$ cat src/rtl/fp_mul_pkg.sv
// Shared types and constants for the single-precision multiplier sharing logic.
package fp_mul_pkg;

  typedef enum logic [1:0] {
    IDLE  = 2'd0,
    ISSUE = 2'd1,
    WAIT  = 2'd2,
    RESP  = 2'd3
  } state_t;

  localparam logic [31:0] FP_QNAN = 32'h7FC0_0000;
  localparam int unsigned TIMEOUT_DEFAULT = 32;

endpackage

$ cat src/rtl/fp_mul_arbiter_rr_arbiter.sv
// Combinational round-robin grant: first requester after the previous winner, with wrap.
module rr_arbiter #(
  parameter int unsigned N   = 4,
  parameter int unsigned IDW = $clog2(N)
) (
  input  logic [N-1:0]   req,
  input  logic [IDW-1:0] last,
  input  logic           en,
  output logic [N-1:0]   grant_onehot,
  output logic [IDW-1:0] grant_idx,
  output logic           any
);

  logic [IDW-1:0] idx;

  always_comb begin
    grant_onehot = '0;
    grant_idx    = '0;
    any          = 1'b0;
    idx          = '0;
    // Positions last+1 .. last+N cover every requester once; last itself is checked last.
    for (int unsigned i = 1; i <= N; i++) begin
      idx = IDW'((32'(last) + i) % N);
      if (en && !any && req[idx]) begin
        grant_onehot[idx] = 1'b1;
        grant_idx         = idx;
        any               = 1'b1;
      end
    end
  end

endmodule

$ cat src/rtl/fp_mul_arbiter.sv
// Shares one start/done single-precision multiplier among N requesters, one
// operation at a time, with a watchdog on the done pulse.
module fp_mul_arbiter
  import fp_mul_pkg::*;
#(
  parameter int unsigned N       = 4,
  parameter int unsigned IDW     = $clog2(N),
  parameter int unsigned TIMEOUT = TIMEOUT_DEFAULT
) (
  input  logic              clk,
  input  logic              rst,
  input  logic [N-1:0]      req_valid,
  input  logic [32*N-1:0]   req_op1,
  input  logic [32*N-1:0]   req_op2,
  output logic [N-1:0]      req_ready,
  output logic              resp_valid,
  input  logic              resp_ready,
  output logic [IDW-1:0]    resp_id,
  output logic [31:0]       resp_res,
  output logic              resp_timeout,
  output logic              mul_start,
  output logic [31:0]       mul_op1,
  output logic [31:0]       mul_op2,
  input  logic [31:0]       mul_res,
  input  logic              mul_done,
  output logic              busy,
  output logic              mul_fault
);

  localparam int unsigned    WDW     = $clog2(TIMEOUT);
  localparam logic [WDW-1:0] WD_LAST = WDW'(TIMEOUT - 1);

  state_t         state;
  logic [IDW-1:0] last_grant;
  logic [IDW-1:0] cur_id;
  logic [IDW-1:0] grant_idx;
  logic [N-1:0]   grant_onehot;
  logic           grant_any;
  logic [WDW-1:0] wd;
  logic [31:0]    sel_op1;
  logic [31:0]    sel_op2;

  rr_arbiter #(
    .N   (N),
    .IDW (IDW)
  ) u_rr (
    .req          (req_valid),
    .last         (last_grant),
    .en           (state == IDLE),
    .grant_onehot (grant_onehot),
    .grant_idx    (grant_idx),
    .any          (grant_any)
  );

  assign req_ready  = grant_onehot;
  assign mul_start  = (state == ISSUE);
  assign resp_valid = (state == RESP);
  assign busy       = (state != IDLE);
  assign resp_id    = cur_id;

  always_comb begin
    sel_op1 = '0;
    sel_op2 = '0;
    for (int unsigned i = 0; i < N; i++) begin
      if (grant_onehot[i]) begin
        sel_op1 = req_op1[32*i +: 32];
        sel_op2 = req_op2[32*i +: 32];
      end
    end
  end

  always_ff @(posedge clk or posedge rst) begin
    if (rst) begin
      state        <= IDLE;
      last_grant   <= IDW'(N - 1);
      cur_id       <= '0;
      mul_op1      <= '0;
      mul_op2      <= '0;
      resp_res     <= '0;
      resp_timeout <= 1'b0;
      mul_fault    <= 1'b0;
      wd           <= '0;
    end else begin
      case (state)
        IDLE: begin
          if (grant_any) begin
            mul_op1    <= sel_op1;
            mul_op2    <= sel_op2;
            cur_id     <= grant_idx;
            last_grant <= grant_idx;
            state      <= ISSUE;
          end
        end
        ISSUE: begin
          wd    <= '0;
          state <= WAIT;
        end
        WAIT: begin
          // A done arriving on the expiry cycle still delivers the real product.
          if (mul_done) begin
            resp_res     <= mul_res;
            resp_timeout <= 1'b0;
            state        <= RESP;
          end else if (wd == WD_LAST) begin
            resp_res     <= FP_QNAN;
            resp_timeout <= 1'b1;
            mul_fault    <= 1'b1;
            state        <= RESP;
          end else begin
            wd <= wd + 1'b1;
          end
        end
        RESP: begin
          if (resp_ready) state <= IDLE;
        end
        default: state <= IDLE;
      endcase
    end
  end

endmodule

$ cat config.mk
export PLATFORM = ihp-sg13g2
export DESIGN_NAME = fp_mul_arbiter
export DESIGN_NICKNAME = d
export VERILOG_FILES = /design/src/rtl/fp_mul_pkg.sv /design/src/rtl/fp_mul_arbiter_rr_arbiter.sv /design/src/rtl/fp_mul_arbiter.sv
export SDC_FILE = /design/constraint.sdc
export NUM_CORES = 1
export LEC_CHECK = 0
export BUFFER_PORTS_ARGS = -buffer_cell sg13g2_buf_2
export CAP_MARGIN = 5
export CORE_ASPECT_RATIO = 1.75
export CORE_UTILIZATION = 52
export CTS_CLUSTER_DIAMETER = 200
export DETAILED_ROUTE_END_ITERATION = 8
export HOLD_SLACK_MARGIN = 0.02
export PLACE_DENSITY = 0.87
export SLEW_MARGIN = 0
export SYNTH_ARGS = -nofsm -noshare
export SYNTH_HDL_FRONTEND = slang
export SYNTH_SLANG_ARGS = --single-unit
$ cat constraint.sdc
create_clock -name clk -period 4.5 [get_ports clk]
set_input_delay 0.225 -clock clk [delete_from_list [all_inputs] [get_ports clk]]
set_output_delay 0.225 -clock clk [all_outputs]
set_load 0.1 [all_outputs]
# ---- Yosys cells after proc, flatten, opt, wreduce, memory -nomap -nowiden
# Cells that the tools add are included.
dict set report totals {
  ram_bits 0
  latchBits 0
  mem_bits_ro 0
  memories 0
  input_bits 296
  regBits 109
}
dict set report classes {
  addsub 5
  n_reduce_logical 23
  mul 0
  div_mod_pow 0
  n_lt_le_gt_ge 8
  n_eq_ne 9
  shifts 0
  muxes 48
  n_bitwise 4
}
# operator n
set op_table {}
lappend op_table {{32-bit 2-to-1 mux} 10}
lappend op_table {{2-bit 2-to-1 mux} 8}
lappend op_table {{4-bit 2-to-1 mux} 4}
lappend op_table {{1-bit 2-to-1 mux} 14}
lappend op_table {{2-bit by 3-bit < comparator with 1-bit output, second input constant} 4}
lappend op_table {{4-bit OR} 3}
lappend op_table {{1-bit logical AND} 11}
lappend op_table {{5-bit 2-to-1 mux} 2}
lappend op_table {{5-bit one-hot mux with 2 select lines} 1}
lappend op_table {{3-bit AND reduction} 3}
lappend op_table {{1-bit binary-select mux with 2-bit select} 4}
lappend op_table {{1-bit demux with 2-bit select} 4}
lappend op_table {{2-bit by 1-bit >= comparator with 1-bit output, second input constant} 4}
lappend op_table {{2-bit one-hot mux with 4 select lines} 1}
lappend op_table {{2-bit != test, second input constant} 3}
lappend op_table {{2-bit nonzero test} 3}
lappend op_table {{5-bit by 1-bit adder with 5-bit output, second input constant} 1}
lappend op_table {{5-bit equality test, second input constant} 1}
lappend op_table {{2-bit by 1-bit adder with 2-bit output, second input constant} 2}
lappend op_table {{2-bit adder, second input constant} 2}
lappend op_table {{2-bit equality test, second input constant} 2}
lappend op_table {{2-bit AND reduction} 2}
lappend op_table {{1-bit logical NOT} 3}
lappend op_table {{3-bit != test, second input constant} 1}
lappend op_table {{other kinds (4)} 4}

# ---- Depth between registers and ports, before layout
# Gate-level depths: netlist (run 1).
dict set report logic_depth {
  word_depth 21
  ltp_mapped 10
  ltp_nobuf 6
}

# ---- By module
# A second synthesis (run 1) with hierarchy kept.
dict set report unflattened {
  cells_unflattened 734
  hier_area_um2 11723.7
}
# mod n_inst cells_each area_each_um2 seq_area_each_um2
set modules_own_cells {}
lappend modules_own_cells {fp_mul_arbiter 1 688 11311.8 5339.8}
lappend modules_own_cells {rr_arbiter 1 46 411.9 0.0}

# ---- Worst setup path after synthesis (run 1)
# Ideal clock, no wire load.
dict set report synth_timing {
  path_type {register to register}
  startpoint {register last_grant[0]}
  endpoint {register mul_op1[0]}
  period_less_slack_ns 1.349
  arrival_time_ns 1.219
  path_stages_with_launch 9
  setup_ns 0.130
  slack_ns 3.151
  cell_sequence {dfrbpq_1 buf_16 mux2_1 o21ai_1 and4_1 buf_1 buf_2 a22oi_1 o21ai_1}
}
dict set report synth_between {
  word_cells_on_any_way 58
}
# item line_no
set synth_rtl {}
lappend synth_rtl {{from (decl)} fp_mul_arbiter.sv:34} ;# logic [IDW-1:0] last_grant;
lappend synth_rtl {{from (signal assigned)} fp_mul_arbiter.sv:75} ;# last_grant <= IDW'(N - 1);
lappend synth_rtl {{from (signal assigned)} fp_mul_arbiter.sv:90} ;# last_grant <= grant_idx;
lappend synth_rtl {{branches (longest 16 deep; another with 2-bit by 3-bit < comparator with 1-bit output)} --}
lappend synth_rtl {{4-bit 2-to-1 mux *} fp_mul_arbiter_rr_arbiter.sv:24} ;# if (en && !any && req[idx]) begin
lappend synth_rtl {{named net req_ready[2]} fp_mul_arbiter.sv:15} ;# output logic [N-1:0] req_ready,
lappend synth_rtl {{32-bit 2-to-1 mux * (2 in a row)} fp_mul_arbiter.sv:65} ;# if (grant_onehot[i]) begin
lappend synth_rtl {{to (signal assigned)} fp_mul_arbiter.sv:87} ;# mul_op1 <= sel_op1;
lappend synth_rtl {{to (decl)} fp_mul_arbiter.sv:22} ;# output logic [31:0] mul_op1,
# Mark *: on every way through the listed nets, which the timed path passes. The select of a mux whose other input is x is not followed.
# A chain may end at the register's enable or synchronous reset.

# ---- Worst setup path in the final report (run 1)
dict set report layout_timing {
  startpoint {register last_grant[0]}
  endpoint {register mul_op2[0]}
}
dict set report layout_between {
  elab_chain_cells 21
  word_cells_on_any_way 58
}
# item line_no
set layout_lines {}
lappend layout_lines {{branches (longest 21 deep; another with 2-bit by 3-bit < comparator with 1-bit output)} --}
lappend layout_lines {{to (signal assigned)} fp_mul_arbiter.sv:88} ;# mul_op2 <= sel_op2;
lappend layout_lines {{to (decl)} fp_mul_arbiter.sv:23} ;# output logic [31:0] mul_op2,
# Several ways; the timed one is not identified. The select of a mux whose other input is x is not followed.

==> results of run 1 <==
-- flip-flops by register name, indices dropped and copies added (netlist names) --
register      flops
mul_fault         1
mul_op2          32
resp_timeout      1
mul_op1          32
resp_res         32
resp_id           2
wd                5
last_grant        2
state             2
-- layout make-up --
cell class                 instances  area [um^2]
inverter                         116        635.0
timing repair buffer             510         4431
sequential                       109         5340
clock buffer                      17        749.3
multi-input combinational        559         5556
clock inverter                     3        16.33
fill                            1199         7474
-- layer usage --
| layer | vias to the layer above | part of all wire, % | global-route usage [%] |
|---|---|---|---|
| Metal1 | 3989 | - | - |
| Metal5 | - | 0 | 0 |
| Metal3 | 465 | 43 | 21.24 |
| Metal2 | 3827 | 49 | 37.37 |
| Metal4 | 0 | 7.6 | 0.9895 |
-- metrics by stage --
| stage | area [um^2] | std cells | utilization (%) | power (mW) | hold slack [ns] |
|---|---|---|---|---|---|
| after floorplan | 12910 | 861 | - | 4.774 | 0.2839 |
| after global placement | 15960 | 1294 | 65.95 | 5.358 | 0.2741 |
| after detailed placement | 15960 | 1294 | 65.95 | 5.431 | 0.2794 |
| after CTS | 16730 | 1314 | 69.12 | 6.268 | 0.05905 |
| after global routing | 16730 | 1314 | 69.12 | 6.539 | 0.06108 |
| final | 16730 | 1314 | 69.12 | 6.275 | 0.09397 |
-- power breakdown --
group | internal, mW | switching, mW
combinational | 0.822 | 2.44
sequential | 1.97 | 0.229
clock | 0.534 | 0.285
total | 3.32 | 2.95
-- synthesized netlist by cell type --
| cell type | number | area share (%) |
|---|---|---|
| o21ai_1 | 137 | 9.6 |
| nor3_1 | 6 | 0.42 |
| nor2b_1 | 2 | 0.14 |
| nor2_1 | 72 | 4.1 |
| buf_8 | 25 | 4.6 |
| buf_2 | 14 | 0.98 |
| nor4_1 | 1 | 0.084 |
| buf_4 | 16 | 1.8 |
| or2_1 | 3 | 0.21 |
| nand3_1 | 3 | 0.21 |
| and3_1 | 2 | 0.20 |
| a21oi_1 | 14 | 0.98 |
| a22oi_1 | 96 | 8.1 |
| dfrbpq_1 | 109 | 41 |
| nand2b_1 | 4 | 0.28 |
| nand2_1 | 6 | 0.34 |
| buf_1 | 15 | 0.84 |
| a21o_1 | 5 | 0.49 |
| xor2_1 | 1 | 0.11 |
| inv_2 | 2 | 0.11 |
| a221oi_1 | 65 | 7.3 |
| and2_1 | 132 | 9.3 |
| nor2_2 | 2 | 0.17 |
| and4_1 | 4 | 0.45 |
| nor4_2 | 1 | 0.17 |
| buf_16 | 7 | 2.5 |
| mux2_1 | 3 | 0.42 |
| inv_1 | 114 | 4.8 |
-- worst max-delay path, cell delays in order, from the launching register on --
cell,delay (ns)
dfrbpq_1,0.24
buf_1,0.17
mux2_1,0.19
o21ai_1,0.08
and4_1,0.29
buf_1,0.23
buf_1,0.16
buf_1,0.19
buf_1,0.19
buf_1,0.19
a221oi_1,0.13
o21ai_1,0.12
-- logic make-up (layout without fill, tap and decap cells) --
| family | Yosys count | after routing | synth area share [%] |
|---|---|---|---|
| compound gates | 317 | 317 | 26.49 |
| xor+xnor | 1 | 1 | 0.1125 |
| simple gates | 238 | 238 | 16.00 |
| flops | 109 | 109 | 41.39 |
| mux | 3 | 3 | 0.4219 |
| buf+inv | 193 | 646 | 15.58 |
-- path summary, 6_finish.rpt --
kind,from,end,slack (ns),cells past startpoint
max reg2reg,last_grant[0],mul_op2[0],2.19,11
min,mul_res[25],resp_res[25],0.09,3
max,last_grant[0],mul_op2[0],2.19,11
min reg2reg,mul_fault,mul_fault,0.28,1
max in group asynchronous,rst,mul_op2[20],3.21,6
min in group asynchronous,rst,mul_op1[30],0.26,2
==> impl_metrics.csv, run 1 <==
group,metric,value,unit
setup_path,cp-end-kind,"flip-flop",
placement,dp_hpwl,34.35,mm
sta,tns,0,ns
sta,fmax,433.8,MHz
sta,clock_skew,0.005123,ns
detailed_routing,via_per_inst,6.302,
cts,ctsResizeCount,0,
detailed_routing,dr_wl_metal3,17.76,mm
pwr,p_leak,585.3,nW
sta,min_period,2.305,ns
setup_path,worstPathRequired,4.67,ns
sta,setup_slack,2.195,ns
cts,clock_path_buffers,2,
sta,setup_viol,0,
detailed_routing,dr.pass1.iters,5,
cts,htreeDepth,4,
sta,slew_viol_final,0,
final_layout,final_common_cell,"buf_2",
setup_path,worst_setup_path_start_kind,"flip-flop",
global_routing,grt_pass1_wl,59.67,mm
detailed_routing,vias,8281,
yosys,synth-warning-count,1,
die,die_area,37510,um^2
detailed_routing,wl_metal4,3.111,mm
placement,place.port_buffers,402,
detailed_routing,wl_per_cell,31.09,um
yosys,synth.cell_area,12910,um^2
detailed_routing,drc_errors,0,
sta,rsz0062_at_grt,"no",
yosys,ys_ff_latch,109,
sta,min_period_over_period,51.23,%
cts,cts_tree,"done",
detailed_routing,wirelength,40.85,mm
cts,cts_buffers,17,
sta,worst_pin_slew,0.3134,ns
detailed_routing,ant_nets,0,
setup_path,critPathArrivalTime,2.47,ns
cts,post-cts-setup-buffers,0,
sta,slew_headroom,87.50,%
die,rows,54,
die,die_h,243.4,um
cts,clk_pin_slew,0.03,ns
die,start_util,53.33,%
yosys,syn_inst,861,
placement,place_congestion,0.6761,
yosys,seq_area_frac_synth,41.39,%
setup_path,crit_fanout,8,
run,maxCapViolCount,0,
final_layout,drive_gt1_share,32.27,%
setup_path,path_class,"reg2reg",
cts,cts_root_buf,"buf_8",
die,io_pins,403,
sta,finalHoldViolCount,0,
global_routing,overflow,0,
sta,drv_fanout,1,
status,status,"complete, but fails checks",
status,violations,"fanout limit",
global_routing,grt_pass1_vias,7815,
detailed_routing,drt_iter0_drc,850,
die,fp.dieW,154.1,um
pwr,power.density,375.1,nW/um^2
pwr,ir_worst_vdd,8.995,mV
yosys,avgSynthCellArea,14.99,um^2
global_routing,grt_max_degree,17,
detailed_routing,wl_metal2,19.98,mm
die,core_area,24200,um^2
final_layout,final_cell_mix,"buf_2 (402), o21ai_1 (137), and2_1 (132)",
placement,dp_worst_setup_slack,2.239,ns
cts,clkSinkCount,109,
global_routing,grt_usage,14.39,%
die,nWellTaps,0,
cts,insertion_delay,0.30,ns
final_layout,num-nets-final,1609,
hold_path,hp-class,"in2reg",
final_layout,area_delta_synth_final,29.61,%
final_layout,diodes,0,
yosys,syn_nets,1157,
global_routing,antenna_found_initial,0,
yosys,synth_cell_types,28,
cts,cts-hold-fix-buffers,0,
No activity file was read; power rests on OpenSTA's default activity.
==> run 2, diff against run 1 <==
CORE_UTILIZATION = 49   (was 52)
PLACE_DENSITY = 0.83   (was 0.87)
clock period = 2.25 ns   (was 4.5 ns; I/O delays follow)
==> impl_metrics.csv, run 2 (synthesized netlist as in run 1, its figures left out) <==
group,metric,value,unit
die,rows,56,
final_layout,num-nets-final,1645,
cts,clkSinkCount,109,
final_layout,area_delta_synth_final,33.81,%
detailed_routing,wirelength,43.27,mm
pwr,power.internal,6.682,mW
pwr,p_seq_share,35.0,%
global_routing,grt_pass1_wl,62.57,mm
final_layout,largestRegisters,"mul_op1 (32), mul_op2 (32), resp_res (32)",
pwr,clkPwrFrac,12.9,%
status,violations,"fanout limit",
final_layout,final_common_cell,"buf_2",
detailed_routing,via_per_inst,6.296,
cts,cts_root_buf,"buf_8",
final_layout,diodes,0,
sta,finalHoldViolCount,0,
hold_path,hold_start,"resp_ready",
hold_path,hold_depth,3,
hold_path,hp-class,"in2reg",
global_routing,antenna_found_initial,0,
sta,tns,0,ns
hold_path,holdPathEnd,"state[1]",
placement,dp_hpwl,34.68,mm
setup_path,worstPathRequired,2.14,ns
setup_path,r2r_setup_slack,0.53,ns
setup_path,crit_fanout,7,
placement,place_congestion,0.6587,
setup_path,r2r_cells,8,
sta,slew_viol_final,0,
setup_path,critPathArrivalTime,1.84,ns
setup_path,worstReg2RegStart,"last_grant[0]",
sta,setup_viol,0,
die,start_util,49.81,%
setup_path,worstReg2RegEnd,"mul_op2[13]",
die,die_area,39370,um^2
detailed_routing,dr.pass1.iters,5,
placement,place.port_buffers,402,
placement,placed_area,16010,um^2
sta,drv_fanout,1,
final_layout,utilization,66.65,%
placement,dp_worst_setup_slack,0.5555,ns
cts,post-cts-setup-buffers,0,
status,status,"complete, but fails checks",
final_layout,fin_area,17270,um^2
cts,cts_buffers,17,
placement,dp_cells,1300,
cts,insertion_delay,0.30,ns
cts,cts_tree,"done",
die,nWellTaps,0,
setup_path,cp-end-kind,"output port",
pwr,p_sw,5.969,mW
detailed_routing,ant_nets,0,
sta,min_period_over_period,86.87,%
detailed_routing,wl_per_cell,32.05,um
sta,slew_headroom,82.17,%
global_routing,grt_max_degree,17,
detailed_routing,drt_iter0_drc,767,
die,io_pins,403,
pwr,p_leak,671.9,nW
die,core_area,25910,um^2
global_routing,overflow,0,
sta,setup_slack,0.2955,ns
setup_path,path_class,"reg2out",
detailed_routing,drc_errors,0,
pwr,p_comb_share,52.1,%
run,maxCapViolCount,0,
sta,min_period,1.954,ns
final_layout,drive_gt1_share,31.78,%
final_layout,final_cell_mix,"buf_2 (407), o21ai_1 (137), and2_1 (132)",
detailed_routing,vias,8499,
final_layout,fin_cells,1350,
pwr,ir_worst_vdd,11.80,mV
cts,clk_pin_slew,0.03,ns
sta,fmax,511.6,MHz
global_routing,grt_usage,14.28,%
die,fp.dieW,157.7,um
cts,clock_path_buffers,2,
sta,rsz0062_at_grt,"no",
setup_path,worst_setup_path_start_kind,"flip-flop",
sta,clock_skew,0.006540,ns
sta,worst_pin_slew,0.4471,ns
die,die_h,249.7,um
pwr,switching_share,47.18,%
global_routing,grt_pass1_vias,8223,
cts,htreeDepth,4,
pwr,power.density,732.6,nW/um^2
-- run 2: routing by layer --
layer   vias to the layer above  GRT usage [%]  routed length (um)
Metal5                        -              0                  77
Metal1                     4066              -                   -
Metal2                     3892          37.29               21830
Metal3                      527          20.63               17930
Metal4                       14         0.8405                3433
-- run 2: worst max-delay path: stages, from the launching register on --
cell      delay [ns]
dfrbpq_1        0.24
buf_1           0.18
nand2b_1        0.09
a21oi_1         0.10
and4_1          0.32
buf_1           0.21
buf_1           0.16
buf_2           0.25
-- run 2: stage by stage --
step | total power, mW | hold slack, ns
3_3_place_gp | 10.77 | 0.2732
4_1_cts | 12.58 | 0.02579
2_1_floorplan | 9.548 | 0.2094
5_1_grt | 13.18 | 0.04722
6_report | 12.65 | 0.06790
3_5_place_dp | 10.89 | 0.2766
-- run 2: cell type report --
class / count / area, um^2
clock buffers: 17 / 749.3
clock inverters: 3 / 16.33
fillers: 1302 / 8640
inverters: 116 / 635.0
multi-input cells: 559 / 5556
flip-flops and latches: 109 / 5340
repair buffers: 546 / 4973
-- run 2: how the worst max path moves through the flow --
stage	start	endpoint	slack [ns]	depth (start not counted)
after floorplan	rst	last_grant[0]	0.06	1
after global placement	last_grant[0]	mul_op2[13]	0.59	8
after detailed placement	last_grant[0]	mul_op2[13]	0.56	8
after CTS	last_grant[0]	req_ready[3]	0.28	7
after global routing	last_grant[0]	req_ready[3]	0.14	7
final	last_grant[0]	req_ready[3]	0.30	7
-- run 2: power by group through the flow --
| stage | logic [mW] | clock network [mW] | registers [mW] |
|---|---|---|---|
| finish | 6.59 | 1.63 | 4.43 |
| global placement | 6.37 | 0 | 4.41 |
| detailed placement | 6.47 | 0 | 4.43 |
| floorplan | 2.34 | 0 | 7.20 |
| CTS | 6.53 | 1.64 | 4.41 |
| global route | 6.96 | 1.71 | 4.51 |
-- run 2: timing repair --
| action | 4_1_cts | 5_1_grt |
|---|---|---|
| gates resized for setup | 0 | 0 |
| endpoints found under the hold margin | 30 | 0 |
| hold buffers | 30 | 0 |
==> run 3, diff against run 2 <==
PLACE_DENSITY = 0.92   (was 0.83)
==> impl_metrics.csv, run 3 (synthesized netlist as in run 1, its figures left out) <==
group,metric,value,unit
setup_path,worstPathRequired,2.14,ns
hold_path,hold_start,"mul_res[3]",
cts,cts_buffers,17,
pwr,p_seq_share,34.6,%
detailed_routing,via_per_inst,6.547,
setup_path,path_class,"reg2out",
sta,min_period_over_period,83.39,%
die,die_h,249.7,um
final_layout,area_delta_synth_final,34.51,%
setup_path,r2r_setup_slack,0.45,ns
pwr,switching_share,47.28,%
setup_path,critical_path.cell_chain,"buf_1 > mux2_1 > o21ai_1 > and4_1 > buf_1 > buf_2",
setup_path,r2r_cells,8,
pwr,p_sw,6.006,mW
placement,dp_cells,1302,
setup_path,critical_path.max_stage_delay,0.30,ns
placement,place_congestion,0.6555,
final_layout,nFillCells,1246,
sta,tns,0,ns
pwr,p_comb_share,52.3,%
setup_path,critPathArrivalTime,1.76,ns
cts,htreeDepth,4,
setup_path,worstReg2RegStart,"last_grant[0]",
global_routing,grt_pass1_vias,8366,
final_layout,num-nets-final,1648,
pwr,ir_worst_vdd,12.97,mV
detailed_routing,vias,8858,
sta,finalHoldViolCount,0,
die,rows,56,
cts,post-cts-setup-buffers,0,
sta,clock_skew,0.005238,ns
sta,setup_viol,0,
setup_path,slowest_stage,"and4_1",
hold_path,hold_depth,3,
final_layout,fin_cells,1353,
status,violations,"fanout limit",
detailed_routing,wirelength,44.67,mm
final_layout,final_cell_mix,"buf_2 (406), o21ai_1 (137), and2_1 (132)",
detailed_routing,drc_errors,0,
run,maxCapViolCount,0,
die,start_util,49.81,%
pwr,power.internal,6.696,mW
pwr,power.density,731.8,nW/um^2
global_routing,grt_pass1_wl,64.72,mm
sta,drv_fanout,1,
cts,clock_path_buffers,2,
placement,dp_hpwl,34.77,mm
sta,fin_hold_ws,0.04499,ns
global_routing,grt_usage,14.71,%
die,nWellTaps,0,
die,io_pins,403,
die,core_area,25910,um^2
setup_path,worstReg2RegEnd,"mul_op2[19]",
setup_path,crit_fanout,8,
status,status,"complete, but fails checks",
global_routing,overflow,0,
placement,place.port_buffers,402,
pwr,p_leak,679.2,nW
final_layout,largestRegisters,"mul_op1 (32), mul_op2 (32), resp_res (32)",
hold_path,holdPathEnd,"resp_res[3]",
global_routing,grt_max_degree,17,
setup_path,cp-end-kind,"output port",
final_layout,drive_gt1_share,31.86,%
sta,slew_headroom,84.70,%
sta,slew_viol_final,0,
detailed_routing,drt_iter0_drc,879,
hold_path,hp-class,"in2reg",
detailed_routing,wl_per_cell,33.01,um
sta,worst_pin_slew,0.3836,ns
sta,fmax,533.0,MHz
detailed_routing,dr.pass1.iters,7,
die,fp.dieW,157.7,um
sta,min_period,1.876,ns
cts,clkSinkCount,109,
setup_path,cp_common_cell,"buf_1",
sta,rsz0062_at_grt,"no",
die,die_area,39370,um^2
cts,insertion_delay,0.30,ns
cts,cts_root_buf,"buf_8",
final_layout,diodes,0,
cts,cts_tree,"done",
setup_path,worst_setup_path_start_kind,"flip-flop",
cts,clk_pin_slew,0.03,ns
global_routing,antenna_found_initial,0,
detailed_routing,ant_nets,0,
pwr,clkPwrFrac,13.1,%
final_layout,final_common_cell,"buf_2",
run 3: worst max path at each step:
stage | end | from
6_report | req_ready[1] | last_grant[0]
4_1_cts | req_ready[1] | last_grant[0]
2_1_floorplan | last_grant[0] | rst
3_5_place_dp | mul_op2[0] | last_grant[0]
5_1_grt | req_ready[1] | last_grant[0]
3_3_place_gp | mul_op1[19] | last_grant[0]
run 3: metal layers:
| layer | GRT usage, % | vias up | part of all wire [%] | routed length, um |
|---|---|---|---|---|
| Metal1 | - | 4073 | - | - |
| Metal2 | 38.13 | 4146 | 49 | 21810 |
| Metal3 | 21.24 | 629 | 42 | 18550 |
| Metal4 | 1.121 | 10 | 9.3 | 4149 |
| Metal5 | 0.05511 | - | 0.33 | 147 |
run 3: critical path: cells and delay by family, from the launching register on:
family,cells,cell delay [ns]
buffers and inverters,3,0.65
AO/OA/AOI/OAI,1,0.10
AND/OR/NAND/NOR,1,0.30
flip-flops,1,0.21
multiplexers,1,0.21
run 3: what timing repair did:
action                                  CTS  global route
resized for setup                         0             0
hold buffers                             31             0
endpoints found under the setup margin    0             0
endpoints found under the hold margin    31             0
run 3: power groups by stage:
stage	registers, mW	logic (mW)	clock network, mW
finish	4.40	6.64	1.67
global placement	4.35	6.37	0
CTS	4.36	6.55	1.67
global route	4.47	7.00	1.75
detailed placement	4.37	6.50	0
floorplan	7.20	2.34	0
run 3: layout make-up:
| type | instances | area [um^2] | area share [%] |
|---|---|---|---|
| Sequential cell | 109 | 5340 | 30.76 |
| Clock inverter | 3 | 16.33 | 0.09406 |
| Clock buffer | 17 | 749.3 | 4.316 |
| Multi-Input combinational cell | 559 | 5556 | 32.00 |
| Inverter | 116 | 635.0 | 3.658 |
| Timing Repair Buffer | 549 | 5064 | 29.17 |
run 3: metrics by stage:
stage                     utilization (%)  power, mW  setup WS (ns)  cell area [um^2]
after floorplan                         -      9.548        0.05774             12910
after global placement              62.09      10.72         0.5862             16090
after detailed placement            62.09      10.87         0.5077             16090
after CTS                           67.00      12.58         0.3666             17360
after global routing                67.00      13.22         0.2626             17360
final                               67.00      12.70         0.3737             17360
